<file path="src/rtl/i_fetch_queue_pkg.sv">
// Shared fetch-queue definitions: instruction/line geometry and line word slicing.
// Word 0 (lowest address) sits in the most significant 32 bits of a line.
package i_fetch_queue_pkg;

   localparam int INST_W         = 32;
   localparam int LINE_W         = 128;
   localparam int WORDS_PER_LINE = 4;
   localparam int LPC_W          = 28;

   function automatic logic [INST_W-1:0] line_word(input logic [LINE_W-1:0] line,
                                                   input logic [1:0]        idx);
      logic [INST_W-1:0] w;
      case (idx)
         2'd0:    w = line[127:96];
         2'd1:    w = line[95:64];
         2'd2:    w = line[63:32];
         default: w = line[31:0];
      endcase
      return w;
   endfunction

endpackage

</file>
<file path="src/rtl/ifq_line_buf.sv">
// Line storage for the fetch queue: DEPTH entries of {128-bit line, line PC[31:4]}.
// Synchronous write, asynchronous read; holds data only, so it has no reset.
module ifq_line_buf
   import i_fetch_queue_pkg::*;
#(
   parameter int DEPTH = 4,
   parameter int AW    = 2
) (
   input  logic              clk,
   input  logic              wr_en,
   input  logic [AW-1:0]     wr_addr,
   input  logic [LINE_W-1:0] wr_line,
   input  logic [LPC_W-1:0]  wr_lpc,
   input  logic [AW-1:0]     rd_addr,
   output logic [LINE_W-1:0] rd_line,
   output logic [LPC_W-1:0]  rd_lpc
);

   logic [LINE_W-1:0] line_mem [DEPTH];
   logic [LPC_W-1:0]  lpc_mem  [DEPTH];

   always_ff @(posedge clk) begin
      if (wr_en) begin
         line_mem[wr_addr] <= wr_line;
         lpc_mem[wr_addr]  <= wr_lpc;
      end
   end

   assign rd_line = line_mem[rd_addr];
   assign rd_lpc  = lpc_mem[rd_addr];

endmodule

</file>
<file path="src/rtl/i_fetch_queue.sv">
// Instruction fetch queue: issues line-aligned fetches to the i_cache, buffers returned
// lines and hands instructions one at a time to dispatch; flushes on redirect.
module i_fetch_queue
   import i_fetch_queue_pkg::*;
#(
   parameter int          DEPTH    = 4,
   parameter logic [31:0] RESET_PC = 32'h0
) (
   input  logic         clk,
   input  logic         reset,
   output logic [31:0]  Cache_pc,
   output logic         Cache_rd_en,
   input  logic [127:0] Cache_dout,
   input  logic         Cache_dout_valid,
   output logic [31:0]  Inst,
   output logic [31:0]  Pc_out,
   output logic         Empty,
   input  logic         Dispatch_rd,
   input  logic [31:0]  Jmp_branch_address,
   input  logic         Jmp_branch_valid
);

   localparam int             AW        = $clog2(DEPTH);
   localparam logic [AW:0]    DEPTH_C   = (AW+1)'(DEPTH);
   localparam logic [AW:0]    CNT_ONE   = {{AW{1'b0}}, 1'b1};
   localparam logic [AW-1:0]  PTR_ONE   = {{(AW-1){1'b0}}, 1'b1};
   localparam logic [1:0]     LAST_WORD = 2'(WORDS_PER_LINE - 1);

   logic [31:0]       fetch_pc;
   logic [AW-1:0]     wr_ptr;
   logic [AW-1:0]     rd_ptr;
   logic [AW:0]       count;
   logic [1:0]        word_off;
   logic [1:0]        start_off;
   logic              skip_pend;
   logic              outstanding;
   logic              discard;
   logic              rd_en_q;

   logic [LINE_W-1:0] head_line_p0;
   logic [LPC_W-1:0]  head_lpc_p0;

   logic              empty;
   logic              issue;
   logic              do_fill;
   logic              do_drain;
   logic              pop_line;
   logic              unused_addr_bits;

   assign unused_addr_bits = ^Jmp_branch_address[1:0];

   assign empty    = (count == '0);
   assign issue    = !outstanding && (count < DEPTH_C);
   assign do_fill  = Cache_dout_valid && outstanding && !discard;
   assign do_drain = Dispatch_rd && !empty;
   assign pop_line = do_drain && (word_off == LAST_WORD);

   ifq_line_buf #(
      .DEPTH (DEPTH),
      .AW    (AW)
   ) u_line_buf (
      .clk     (clk),
      .wr_en   (do_fill && !Jmp_branch_valid),
      .wr_addr (wr_ptr),
      .wr_line (Cache_dout),
      .wr_lpc  (fetch_pc[31:4]),
      .rd_addr (rd_ptr),
      .rd_line (head_line_p0),
      .rd_lpc  (head_lpc_p0)
   );

   // Control state; redirect outranks fill, drain and fetch in the same cycle.
   always_ff @(posedge clk) begin
      if (reset) begin
         fetch_pc    <= RESET_PC;
         wr_ptr      <= '0;
         rd_ptr      <= '0;
         count       <= '0;
         word_off    <= 2'd0;
         start_off   <= 2'd0;
         skip_pend   <= 1'b0;
         outstanding <= 1'b0;
         discard     <= 1'b0;
         rd_en_q     <= 1'b0;
      end else if (Jmp_branch_valid) begin
         fetch_pc    <= {Jmp_branch_address[31:4], 4'b0000};
         start_off   <= Jmp_branch_address[3:2];
         skip_pend   <= 1'b1;
         wr_ptr      <= '0;
         rd_ptr      <= '0;
         count       <= '0;
         word_off    <= 2'd0;
         // A response arriving this very cycle is already being dropped here.
         discard     <= outstanding && !Cache_dout_valid;
         outstanding <= 1'b0;
         rd_en_q     <= 1'b0;
      end else begin
         rd_en_q <= issue;
         discard <= 1'b0;
         if (issue)
            outstanding <= 1'b1;
         else if (Cache_dout_valid)
            outstanding <= 1'b0;

         if (do_fill) begin
            wr_ptr   <= wr_ptr + PTR_ONE;
            fetch_pc <= fetch_pc + 32'd16;
            if (skip_pend) begin
               word_off  <= start_off;
               skip_pend <= 1'b0;
            end
         end

         if (do_drain) begin
            if (pop_line) begin
               word_off <= 2'd0;
               rd_ptr   <= rd_ptr + PTR_ONE;
            end else begin
               word_off <= word_off + 2'd1;
            end
         end

         case ({do_fill, pop_line})
            2'b10:   count <= count + CNT_ONE;
            2'b01:   count <= count - CNT_ONE;
            default: count <= count;
         endcase
      end
   end

   // Head presentation: combinational word select from registered line storage.
   assign Cache_pc    = fetch_pc;
   assign Cache_rd_en = rd_en_q;
   assign Empty       = empty;
   assign Inst        = empty ? 32'd0 : line_word(head_line_p0, word_off);
   assign Pc_out      = empty ? 32'd0 : ({head_lpc_p0, 4'b0000} + {28'd0, word_off, 2'b00});

endmodule

</file>
<file path="config.mk">
export PLATFORM = ihp-sg13g2
export DESIGN_NAME = i_fetch_queue
export DESIGN_NICKNAME = d
export VERILOG_FILES = /design/src/rtl/i_fetch_queue_pkg.sv /design/src/rtl/ifq_line_buf.sv /design/src/rtl/i_fetch_queue.sv
export SDC_FILE = /design/constraint.sdc
export NUM_CORES = 1
export LEC_CHECK = 0
export BUFFER_PORTS_ARGS = -buffer_cell sg13g2_buf_4
export CAP_MARGIN = 25
export CORE_AREA = 20 20 317 320
export CTS_BUF_LIST = sg13g2_buf_4 sg13g2_buf_8 sg13g2_buf_16
export CTS_CLUSTER_SIZE = 5
export DETAILED_ROUTE_END_ITERATION = 7
export DIE_AREA = 0 0 337 340
export PLACE_DENSITY_LB_ADDON = 0.15
export SYNTH_ARGS = -nofsm -noshare
export SYNTH_HDL_FRONTEND = slang
export SYNTH_SLANG_ARGS = --single-unit
</file>
<file path="constraint.sdc">
create_clock -name clk -period 3.1 [get_ports clk]
set_input_delay 0.31 -clock clk [delete_from_list [all_inputs] [get_ports clk]]
set_output_delay 0.31 -clock clk [all_outputs]
set_load 0.01 [all_outputs]
</file>
### After elaboration in Yosys (flattened, before gate mapping)

Memories as Yosys holds them, arrays and structs flattened. A register that Yosys moved wholly into a read port is not among the register bits.
Index checks and enable logic that the tools add are counted.

| storage, ports and cells | value |
|---|---|
| bits in registers | 47 |
| latch bits | 0 |
| bits in writable memories | 624 |
| memory bits (read-only) | 0 |
| input port bits | 165 |
| output and inout bits | 98 |
| memories | 2 |

| operators by class | value |
|---|---|
| add/sub/neg operators | 7 |
| multiply operators | 0 |
| divide/modulo/power cells | 0 |
| order comparisons | 1 |
| equal/unequal tests | 5 |
| shift-type cells | 0 |
| muxes and demuxes | 20 |
| bitwise logic cells | 1 |
| reductions and logical operators | 23 |

Memory list:

| memory | words | bits a word | read ports | clocked after memory_dff | wr ports | RTL line | source |
|---|---|---|---|---|---|---|---|
| u_line_buf.line_mem | 4 | 128 | 1 | 1 | 1 | ifq_line_buf.sv:19 | `logic [LINE_W-1:0] line_mem [DEPTH];` |
| u_line_buf.lpc_mem | 4 | 28 | 1 | 1 | 1 | ifq_line_buf.sv:20 | `logic [LPC_W-1:0] lpc_mem [DEPTH];` |

Operators with widths:

| kind | number |
|---|---|
| 2-to-1 mux 32 bit | 4 |
| case mux 32 bit (3 select lines) | 1 |
| adder 32 x 4 -> 32 bit | 1 |
| adder 32 x 5 -> 32 bit (second input constant) | 1 |
| 2-to-1 mux 2 bit | 8 |
| nonzero test 2 bit | 5 |
| logical AND 1 bit | 7 |
| adder 2 x 1 -> 2 bit (second input constant) | 3 |
| == test 2 bit (second input constant) | 3 |
| 2-to-1 mux 1 bit | 6 |
| case mux 3 bit (2 select lines) | 1 |
| logical NOT 1 bit | 5 |
| == test 2 x 1 -> 1 bit (second input constant) | 2 |
| AND reduction 2 bit | 2 |
| OR reduction 2 bit | 2 |
| adder 3 x 1 -> 3 bit (second input constant) | 1 |
| logical NOT 3 bit | 1 |
| < comparator 3 bit (second input constant) | 1 |
| subtractor 3 x 1 -> 3 bit (second input constant) | 1 |
| logical NOT 2 bit | 1 |
| inverter 1 bit | 1 |

### Logic depth before layout (Yosys ltp)

Gate-level depths: netlist (run 1).

| logic depth | value |
|---|---|
| word-level depth | 7 |
| mapped depth | 9 |

### Cells and area by module

A second synthesis (run 1) with hierarchy kept.

| unflattened totals | value |
|---|---|
| cell total of the unflattened synthesis | 1914 |
| area, all modules | 57403.9 um^2 |

Modules (own cells, without submodules):

| module | instances | cells each | area an instance (um^2) | seq. area each (um^2) |
|---|---|---|---|---|
| ifq_line_buf | 1 | 1519 | 51055.4 | 30569.0 |
| i_fetch_queue | 1 | 395 | 6348.5 | 2106.5 |

### Least setup slack after synthesis (run 1)

Ideal clock, no wire load.

| path | value |
|---|---|
| path kind | register to output |
| start | register with a tool-made name |
| end | output Inst[21] |
| data arrival time | 1.164 ns |
| data required time | 2.790 ns |
| setup slack | 1.626 ns |
| cell stages (with the launch flop) | 7 |
| cell sequence | dfrbpq_1 > buf_2 > buf_4 > buf_2 > mux4_1 > mux4_1 > and2_1 |

RTL lines:

| item | RTL line | source |
|---|---|---|
| end, declared | i_fetch_queue.sv:15 | `output logic [31:0] Inst,` |

==> impl_metrics.toml, run 1 <==
[run_status]
outcome = "finished with violations"
violations = "max-fanout violations"

[route]
wirelength_metal2_um = 59000
dr_total_vias = 18548
wirelength_um = 106000
drt_iter0_markers = 816
drc = 0
drtPass1Iterations = 4
metal4_length_um = 1690
wl_metal3_um = 44900
ant_nets = 0
wl_per_cell_um = 34.1
viasPerCell = 5.98

[yosys]
synth_top_area_cell = "dfrbpq_1"
syn_area_per_cell_um2 = 28.7
synth-seq-area-share_pct = 58.7
syn-instance-count = 1942
yosys.area.top_type_share_pct = 58.7
yosys_warnings = 1
synthTopCellsByCount = "669 x dfrbpq_1, 625 x mux2_1, 188 x mux4_1, 79 x buf_2, 65 x and2_1"
yosys-top-cells-area = "dfrbpq_1 59%, mux2_1 20%, mux4_1 13%"
ys_ff_latch = 669
yosysMostFrequentCell = "dfrbpq_1"
synth_cell_types = 31
syn_area_um2 = 55800
synth_flop_cell = "dfrbpq_1"

[clock_network]
clkTransAtPathRegs_ns = 0.02
numCtsBuffers = 183
cts.htree.levels = 5
clock_latency_ns = 0.40
cts_sinks = 669
ctsHoldBuffers = 0
cts_resized = 0
root_buffer = "buf_16"
tritoncts = "done"
cts_setup_buffers = 0
clockBufferDepth = 4

[setup_path]
startpoint_type = "register"
crit_fanout = 8
crit_required_ns = 2.79
crit_type = "register to output port"
crit_arrival_ns = 2.21
regToRegStartpoint = "outstanding$_SDFFE_PP0P_"
end_kind = "output port"

[timing]
rsz0062_at_grt = "no"
finalSetupViolCount = 0
setup_tns_ns = 0
whs_ns = 0.0819
hold_viol = 0
drv_fanout = 1
maxSlewViolCount = 0
skew_ns = 0.0168
tightestPinTransition_ns = 0.467
fmaxAchievable_mhz = 396
post-route-period-util_pct = 81.4
final.min_clock_period_ns = 2.52
slew_headroom_pct = 81.4

[finish]
fill_cells = 2617
stdcell_count = 3101
syn_to_final_growth_pct = 30.3
nNetsFinal = 3261
layout-drive-gt1-share_pct = 15.2
antenna_cells = 0

[worst_hold_path]
min_from = "reset"
hold_path.class = "input port to register"

[grt]
grt_pass1_vias = 20628
grt_antenna_before_repair = 0
grt_pass1_wl_um = 160000
grt_overflow_total = 0
grtUsageTotal_pct = 11.9
grt_max_degree = 17

[die]
n_tap_cell = 0
die_area_um2 = 115000
coreArea_um2 = 87500
die_h_um = 340
start_util_pct = 63.8
io_pins = 263
rows = 78
die_w_um = 337

[flow_run]
cap_violations = 0

[placement]
dp_hpwl_um = 74800
place.gp.congestion = 0.510
dpl.cell_count = 2910
portBuffers = 254

[power_and_ir_drop]
peakVddDrop_v = 0.0110
p_total_w = 0.0263
power_density_nw_per_um2 = 361
p_leak_nw = 1600
[registers in the layout (all words and copies together), names as in the netlist, named ones only]
name / flops
outstanding: 1
u_line_buf.line_mem: 512
discard: 1
u_line_buf.lpc_mem: 112
Cache_pc: 28
Cache_rd_en: 1
count: 3
word_off: 2
wr_ptr: 2
rd_ptr: 2
skip_pend: 1
start_off: 2
[layer usage]
layer,part of all wire (%),track usage [%],up-vias
Metal1,-,-,9582
Metal2,56,30.1,8691
Metal3,43,18.4,273
Metal4,1.6,0.128,2
Metal5,0.0047,0,-
[worst paths after layout]
check | slack (ns) | depth (start not counted) | endpoint
setup / recovery | 0.58 | 7 | Inst[23]
hold / removal | 0.08 | 2 | Cache_pc[14]$_SDFFE_PP0P_
setup reg to reg | 1.05 | 6 | u_line_buf.line_mem[3][69]$_DFFE_PP_
hold reg to reg | 0.30 | 1 | Cache_rd_en$_SDFF_PP0_
[power by group]
part,internal [W],switching [W],total (W)
sequential,0.0125,0.000244,0.0127
clock,0.00884,0.00330,0.0121
combinational,0.000876,0.000513,0.00139
[through the flow]
step | worst slack (ns) | util, % | area (um^2)
2_1_floorplan | 1.63 | - | 60700
3_3_place_gp | 0.918 | 73.4 | 64200
3_5_place_dp | 0.875 | 73.4 | 64200
4_1_cts | 0.483 | 83.2 | 72800
5_1_grt | 0.404 | 83.2 | 72800
6_report | 0.578 | 83.2 | 72800
[worst max-delay path, stage by stage (launching register included)]
cell and delay [ns]:
dfrbpq_1 0.31, buf_2 0.22, buf_1 0.25, buf_1 0.34
mux4_1 0.32, mux4_1 0.19, and2_1 0.10, buf_4 0.08
[area by class of cell]
class,count,area (um^2),share of cell area (%)
flip-flops and latches,669,32800,45.0
multi-input cells,1067,21000,28.9
clock buffers,189,8570,11.8
repair buffers,479,5380,7.39
tie cells,675,4900,6.73
inverters,21,114,0.157
clock inverters,1,5.44,0.00748
[cells in the final DEF (no fill, tap or decap), types with 24 or more instances in the layout]
cell	instances
tiehi	669
dfrbpq_1	669
mux2_1	625
nand2_1	29
and2_1	65
a21oi_1	38
buf_16	189
xnor2_1	24
buf_4	255
buf_1	201
mux4_1	188
[kinds of logic (layout without fill, tap and decap cells)]
| logic type | count (synthesis) | after routing | share of synthesized area (%) |
|---|---|---|---|
| DFF | 669 | 669 | 58.7 |
| and+or+nand+nor | 159 | 159 | 2.64 |
| muxes | 813 | 813 | 33.1 |
| xor gates and xnor gates | 33 | 33 | 0.858 |
| other | 2 | 675 | 0.0260 |
| AOI/OAI and AO/OA | 62 | 62 | 1.02 |
| buffers and inverters | 204 | 690 | 3.61 |
(Power assumes the default switching activity.)
==> run 2, diff against run 1 <==
--- a/config.mk
+++ b/config.mk
@@ -7,11 +7,11 @@
 export LEC_CHECK = 0
 export BUFFER_PORTS_ARGS = -buffer_cell sg13g2_buf_4
 export CAP_MARGIN = 25
-export CORE_AREA = 20 20 317 320
+export CORE_AREA = 20 20 329 332
 export CTS_BUF_LIST = sg13g2_buf_4 sg13g2_buf_8 sg13g2_buf_16
 export CTS_CLUSTER_SIZE = 5
 export DETAILED_ROUTE_END_ITERATION = 7
-export DIE_AREA = 0 0 337 340
+export DIE_AREA = 0 0 349 352
 export PLACE_DENSITY_LB_ADDON = 0.15
 export SYNTH_ARGS = -nofsm -noshare
 export SYNTH_HDL_FRONTEND = slang
==> constraint.sdc (replaced) <==
create_clock -name clk -period 2.4 [get_ports clk]
set_input_delay 0.24 -clock clk [delete_from_list [all_inputs] [get_ports clk]]
set_output_delay 0.24 -clock clk [all_outputs]
set_load 0.01 [all_outputs]
==> impl_metrics.toml, run 2 (synthesis results as in run 1) <==
[clock_network]
root_buffer = "buf_16"
clockBufferDepth = 4
numCtsBuffers = 183
clock_latency_ns = 0.40
cts_sinks = 669
tritoncts = "done"
cts.htree.levels = 5
cts_setup_buffers = 0
clkTransAtPathRegs_ns = 0.02

[power_and_ir_drop]
p_total_w = 0.0341
p_sw_share_pct = 15.5
power_frac_clock_pct = 46.2
p_leak_nw = 1950
peakVddDrop_v = 0.0121
switching_power_w = 0.00528
pwr-share-seq_pct = 48.3
p_int_w = 0.0288
pwr-share-comb_pct = 5.6
power_density_nw_per_um2 = 455

[finish]
antenna_cells = 0
syn_to_final_growth_pct = 34.1
nNetsFinal = 3375
layout-drive-gt1-share_pct = 16.1
layout_common_cells = "669 x dfrbpq_1, 669 x tiehi, 625 x mux2_1"
largest_reg_flops = 512
fin_area_um2 = 74900
regMostFlops = "u_line_buf.line_mem"

[die]
coreArea_um2 = 94500
die_h_um = 352
n_tap_cell = 0
die_area_um2 = 123000
die_w_um = 349
io_pins = 263
start_util_pct = 59.1
rows = 81

[placement]
place.gp.congestion = 0.538
dp_hpwl_um = 77400
placed_area_um2 = 64500
portBuffers = 254
place_ws_ns = 0.523

[route]
dr_total_vias = 18776
drt_iter0_markers = 679
drtPass1Iterations = 5
wl_per_cell_um = 33.5
viasPerCell = 5.84
ant_nets = 0
drc = 0
wirelength_um = 108000

[grt]
grt_pass1_wl_um = 161000
grt_max_degree = 17
grt_overflow_total = 0
grtUsageTotal_pct = 11.3
grt_antenna_before_repair = 0
grt_pass1_vias = 21189

[setup_path]
slowest_delay_ns = 0.33
crit_fanout = 7
crit_arrival_ns = 1.95
crit_chain = "buf_4 > buf_1 > mux4_1 > mux4_1 > and2_1 > buf_4"
rr_endpoint = "Cache_pc[25]$_SDFFE_PP0P_"
regToRegStartpoint = "outstanding$_SDFFE_PP0P_"
cp.depth = 6
path_delay_family = "buffers and inverters"
crit_type = "register to output port"
ff2ff_path_depth = 7
end_kind = "output port"
ff2ff_setup_slack_ns = 0.60
cp_num_buf_inv = 3
startpoint_type = "register"
crit_required_ns = 2.16
slowest_stage = "buf_1"

[timing]
tightestPinTransition_ns = 0.448
drv_fanout = 1
worst_slack_ns = 0.215
setup_tns_ns = 0
rsz0062_at_grt = "no"
slew_headroom_pct = 82.1
skew_ns = 0.0135
hold_viol = 0
post-route-period-util_pct = 91.1
finalSetupViolCount = 0
fmaxAchievable_mhz = 458
final.min_clock_period_ns = 2.19
maxSlewViolCount = 0

[worst_hold_path]
hold_depth = 2
hold_path.class = "input port to register"
holdPathEnd = "u_line_buf.line_mem[0][34]$_DFFE_PP_"
min_from = "Cache_dout[34]"

[run_status]
violations = "max-fanout violations"
outcome = "finished with violations"

[flow_run]
cap_violations = 0
==> run 2: changes by cell type in the layout (fill, tap and decap cells not counted) <==
| cell | delta |
|---|---|
| dlygate4sd3_1 | +109 |
| buf_1 | -42 |
| buf_2 | +29 |
| buf_8 | +10 |
| buf_4 | +8 |
==> run 2: final cells by class <==
class | count | area (um^2)
inverter | 21 | 114
tie | 675 | 4900
timing repair buffer | 593 | 7470
sequential | 669 | 32800
multi-input combinational | 1067 | 21000
clock inverter | 1 | 5.44
fill | 3098 | 19600
clock buffer | 189 | 8570
==> run 2: through the flow <==
stage | hold slack (ns) | instances | util [%]
finish | 0.0458 | 3215 | 79.2
global route | 0.000452 | 3215 | 79.2
CTS | 0.0000658 | 3190 | 78.8
detailed placement | 0.306 | 2915 | 68.2
global placement | 0.293 | 2915 | 68.2
floorplan | 0.262 | 2615 | -
==> run 2: per-layer routing <==
metal   wire length [um]  part of all wire, %  vias up  GRT usage (%)
Metal4              1070                 0.99        0         0.0208
Metal1                 -                    -     9804              -
Metal2             57700                   54     8786           27.2
Metal5                 0                    0        -              0
Metal3             48800                   45      186           18.7
==> run 2: worst max path at each step <==
| stage | from | end | slack (ns) |
|---|---|---|---|
| after floorplan | register | Inst[21] | 1.0 |
| after global placement | Cache_dout_valid | u_line_buf.line_mem[3][110]$_DFFE_PP_ | 0.55 |
| after detailed placement | Cache_dout_valid | u_line_buf.line_mem[3][17]$_DFFE_PP_ | 0.52 |
| after CTS | register | Inst[1] | 0.17 |
| after global routing | register | Inst[1] | 0.09 |
| final | register | Inst[17] | 0.21 |
==> run 2: timing repair <==
item | 4_1_cts | 5_1_grt
hold endpoints to repair | 184 | 44
hold buffers | 85 | 25
resized for setup | 0 | 0
setup endpoints to repair | 0 | 0
==> run 2: power by group through the flow <==
stage / logic, W / registers, W / clock network, W
finish: 0.00190 / 0.0164 / 0.0157
global route: 0.00204 / 0.0165 / 0.0162
CTS: 0.00184 / 0.0164 / 0.0158
detailed placement: 0.00172 / 0.0165 / 0
global placement: 0.00170 / 0.0165 / 0
floorplan: 0.00128 / 0.0164 / 0
==> run 3, diff against run 2 <==
--- a/config.mk
+++ b/config.mk
@@ -5,13 +5,14 @@
 export SDC_FILE = /design/constraint.sdc
 export NUM_CORES = 1
 export LEC_CHECK = 0
+export ABC_AREA = 1
 export BUFFER_PORTS_ARGS = -buffer_cell sg13g2_buf_4
 export CAP_MARGIN = 25
-export CORE_AREA = 20 20 329 332
+export CORE_AREA = 20 20 333 336
 export CTS_BUF_LIST = sg13g2_buf_4 sg13g2_buf_8 sg13g2_buf_16
 export CTS_CLUSTER_SIZE = 5
 export DETAILED_ROUTE_END_ITERATION = 7
-export DIE_AREA = 0 0 349 352
+export DIE_AREA = 0 0 353 356
 export PLACE_DENSITY_LB_ADDON = 0.15
 export SYNTH_ARGS = -nofsm -noshare
 export SYNTH_HDL_FRONTEND = slang
==> impl_metrics.toml, run 3 <==
[finish]
regMostFlops = "u_line_buf.line_mem"
nNetsFinal = 5227
fill_cells = 3759
stdcell_count = 5067
utilization_pct = 79.6
final_common_cell = "o21ai_1"
largest_reg_flops = 512
layout-drive-gt1-share_pct = 10.9
layout_common_cells = "800 x o21ai_1, 669 x tiehi, 668 x dfrbpq_1"
syn_to_final_growth_pct = 32.6
antenna_cells = 0

[clock_network]
cts_sinks = 669
clockBufferDepth = 4
numCtsBuffers = 183
root_buffer = "buf_16"
clkTransAtPathRegs_ns = 0.02
clock_latency_ns = 0.41
tritoncts = "done"
cts.htree.levels = 5

[die]
coreArea_um2 = 96900
rows = 82
start_util_pct = 60.0
n_tap_cell = 0
io_pins = 263
die_area_um2 = 126000
die_w_um = 353
die_h_um = 356

[timing]
slew_headroom_pct = 83.3
post-route-period-util_pct = 93.4
finalSetupViolCount = 0
maxSlewViolCount = 0
drv_fanout = 1
hold_viol = 0
worst_slack_ns = 0.158
fmaxAchievable_mhz = 446
skew_ns = 0.0229
final.min_clock_period_ns = 2.24
tightestPinTransition_ns = 0.420

[power_and_ir_drop]
power_density_nw_per_um2 = 441
peakVddDrop_v = 0.0102
p_leak_nw = 1860
p_total_w = 0.0340

[setup_path]
crit_arrival_ns = 2.00
crit_required_ns = 2.16
crit_type = "register to output port"
rr_endpoint = "Cache_pc[30]$_SDFFE_PP0P_"
startpoint_type = "register"
worstSetupEndpoint = "Inst[2]"
regToRegStartpoint = "Cache_pc[4]$_SDFFE_PP0P_"
end_kind = "output port"
ff2ff_path_depth = 14
crit_fanout = 8
ff2ff_setup_slack_ns = 0.26

[route]
drtPass1Iterations = 5
wl_metal3_um = 60200
viasPerCell = 5.78
metal4_length_um = 6400
drc = 0
ant_nets = 0
wl_per_cell_um = 26.6
drt_iter0_markers = 1857
wirelength_metal2_um = 68400
dr_total_vias = 29273
wirelength_um = 135000

[yosys]
syn_area_um2 = 58200
synth-seq-area-share_pct = 56.4
synth_flop_cell = "dfrbpq_1"
syn-instance-count = 3772
synthTopCellsByCount = "800 x o21ai_1, 669 x dfrbpq_1, 664 x nand2_1, 348 x a21oi_1, 333 x inv_1"
yosys.area.top_type_share_pct = 56.4
synth_top_area_cell = "dfrbpq_1"
syn_area_per_cell_um2 = 15.4
ys_ff_latch = 669
yosys-top-cells-area = "dfrbpq_1 56%, o21ai_1 12%, nand2_1 8.3%"
yosysMostFrequentCell = "o21ai_1"
synth_cell_types = 31
yosys_warnings = 1

[run_status]
outcome = "finished with violations"
violations = "max-fanout violations"

[flow_run]
cap_violations = 0

[grt]
grt_pass1_wl_um = 203000
grt_pass1_vias = 28780
grtUsageTotal_pct = 13.6
grt_max_degree = 17
grt_antenna_before_repair = 0
grt_overflow_total = 0

[worst_hold_path]
hold_depth = 3
hold_path.class = "input port to register"

[placement]
place.gp.congestion = 0.569
place_ws_ns = 0.265
portBuffers = 254
dp_hpwl_um = 101000
dpl.cell_count = 4860
run 3: changes by cell type after synthesis, moves of 76 or more:
cell,delta
nand3_1,+174
inv_1,+312
buf_1,+235
a21oi_1,+310
o21ai_1,+779
nand2b_1,+313
nand2_1,+635
mux2_1,-625
buf_2,-76
mux4_1,-188
run 3: worst max-delay path: stages, from the launching register on:
cell      delay (ns)
dfrbpq_2        0.23
inv_4           0.07
buf_8           0.09
buf_2           0.14
buf_1           0.16
buf_1           0.21
a21oi_1         0.13
o21ai_1         0.06
a21oi_1         0.11
nor4_1          0.21
nor2_1          0.09
buf_4           0.09
run 3: worst min-delay path by stage:
stage                                                  endpoint                            startpoint
final                                 Cache_pc[12]$_SDFFE_PP0P_                Jmp_branch_address[12]
after CTS                              Cache_pc[6]$_SDFFE_PP0P_                 Jmp_branch_address[6]
after floorplan             u_line_buf.line_mem[0][0]$_DFFE_PP_   u_line_buf.line_mem[0][0]$_DFFE_PP_
after detailed placement   u_line_buf.line_mem[0][72]$_DFFE_PP_  u_line_buf.line_mem[0][72]$_DFFE_PP_
after global placement      u_line_buf.lpc_mem[0][26]$_DFFE_PP_   u_line_buf.lpc_mem[0][26]$_DFFE_PP_
after global routing      u_line_buf.line_mem[1][120]$_DFFE_PP_                       Cache_dout[120]
run 3: logic make-up (layout without fill, tap and decap cells):
logic type                count (synthesis)  in the layout  synth area share (%)
DFF                                     669            669                  56.4
xor gates and xnor gates                  4              4                0.0998
AOI/OAI and AO/OA                      1187           1187                  18.7
other                                     2            675                0.0250
and+or+nand+nor                        1263           1263                  17.6
buffers and inverters                   647           1269                  7.20
run 3: stage by stage:
| step | cell area, um^2 | setup TNS (ns) | hold slack [ns] |
|---|---|---|---|
| 6_report | 77100 | 0 | 0.0767 |
| 5_1_grt | 77100 | -0.0255 | 0.00116 |
| 4_1_cts | 76800 | 0 | 0.0142 |
| 3_5_place_dp | 68100 | 0 | 0.278 |
| 3_3_place_gp | 68100 | 0 | 0.274 |
| 2_1_floorplan | 63000 | 0 | 0.266 |
run 3: timing repair:
action                                  4_1_cts  5_1_grt
hold buffers                                  6       10
endpoints found under the setup margin       28       45
setup buffers                                 0        1
endpoints found under the hold margin         8       14
resized for setup                            11       29
pin swaps                                     0        2
run 3: report_power, final:
group / internal, W / switching (W)
clock: 0.0114 / 0.00433
sequential: 0.0162 / 0.000276
combinational: 0.000777 / 0.000987
total: 0.0284 / 0.00559
run 3: cell type report:
| class | count | area (um^2) | share of cell area [%] |
|---|---|---|---|
| flip-flops and latches | 669 | 32800 | 42.5 |
| multi-input cells | 2454 | 21300 | 27.6 |
| clock buffers | 189 | 8570 | 11.1 |
| repair buffers | 738 | 7660 | 9.94 |
| tie cells | 675 | 4900 | 6.35 |
| inverters | 341 | 1880 | 2.44 |
| clock inverters | 1 | 5.44 | 0.00706 |
run 3: metal layers:
metal,vias to the layer above,share of wire (%),global-route usage (%)
Metal5,-,0.020,0
Metal4,2,4.7,0.238
Metal3,966,45,22.0
Metal2,13426,51,33.4
Metal1,14879,-,-
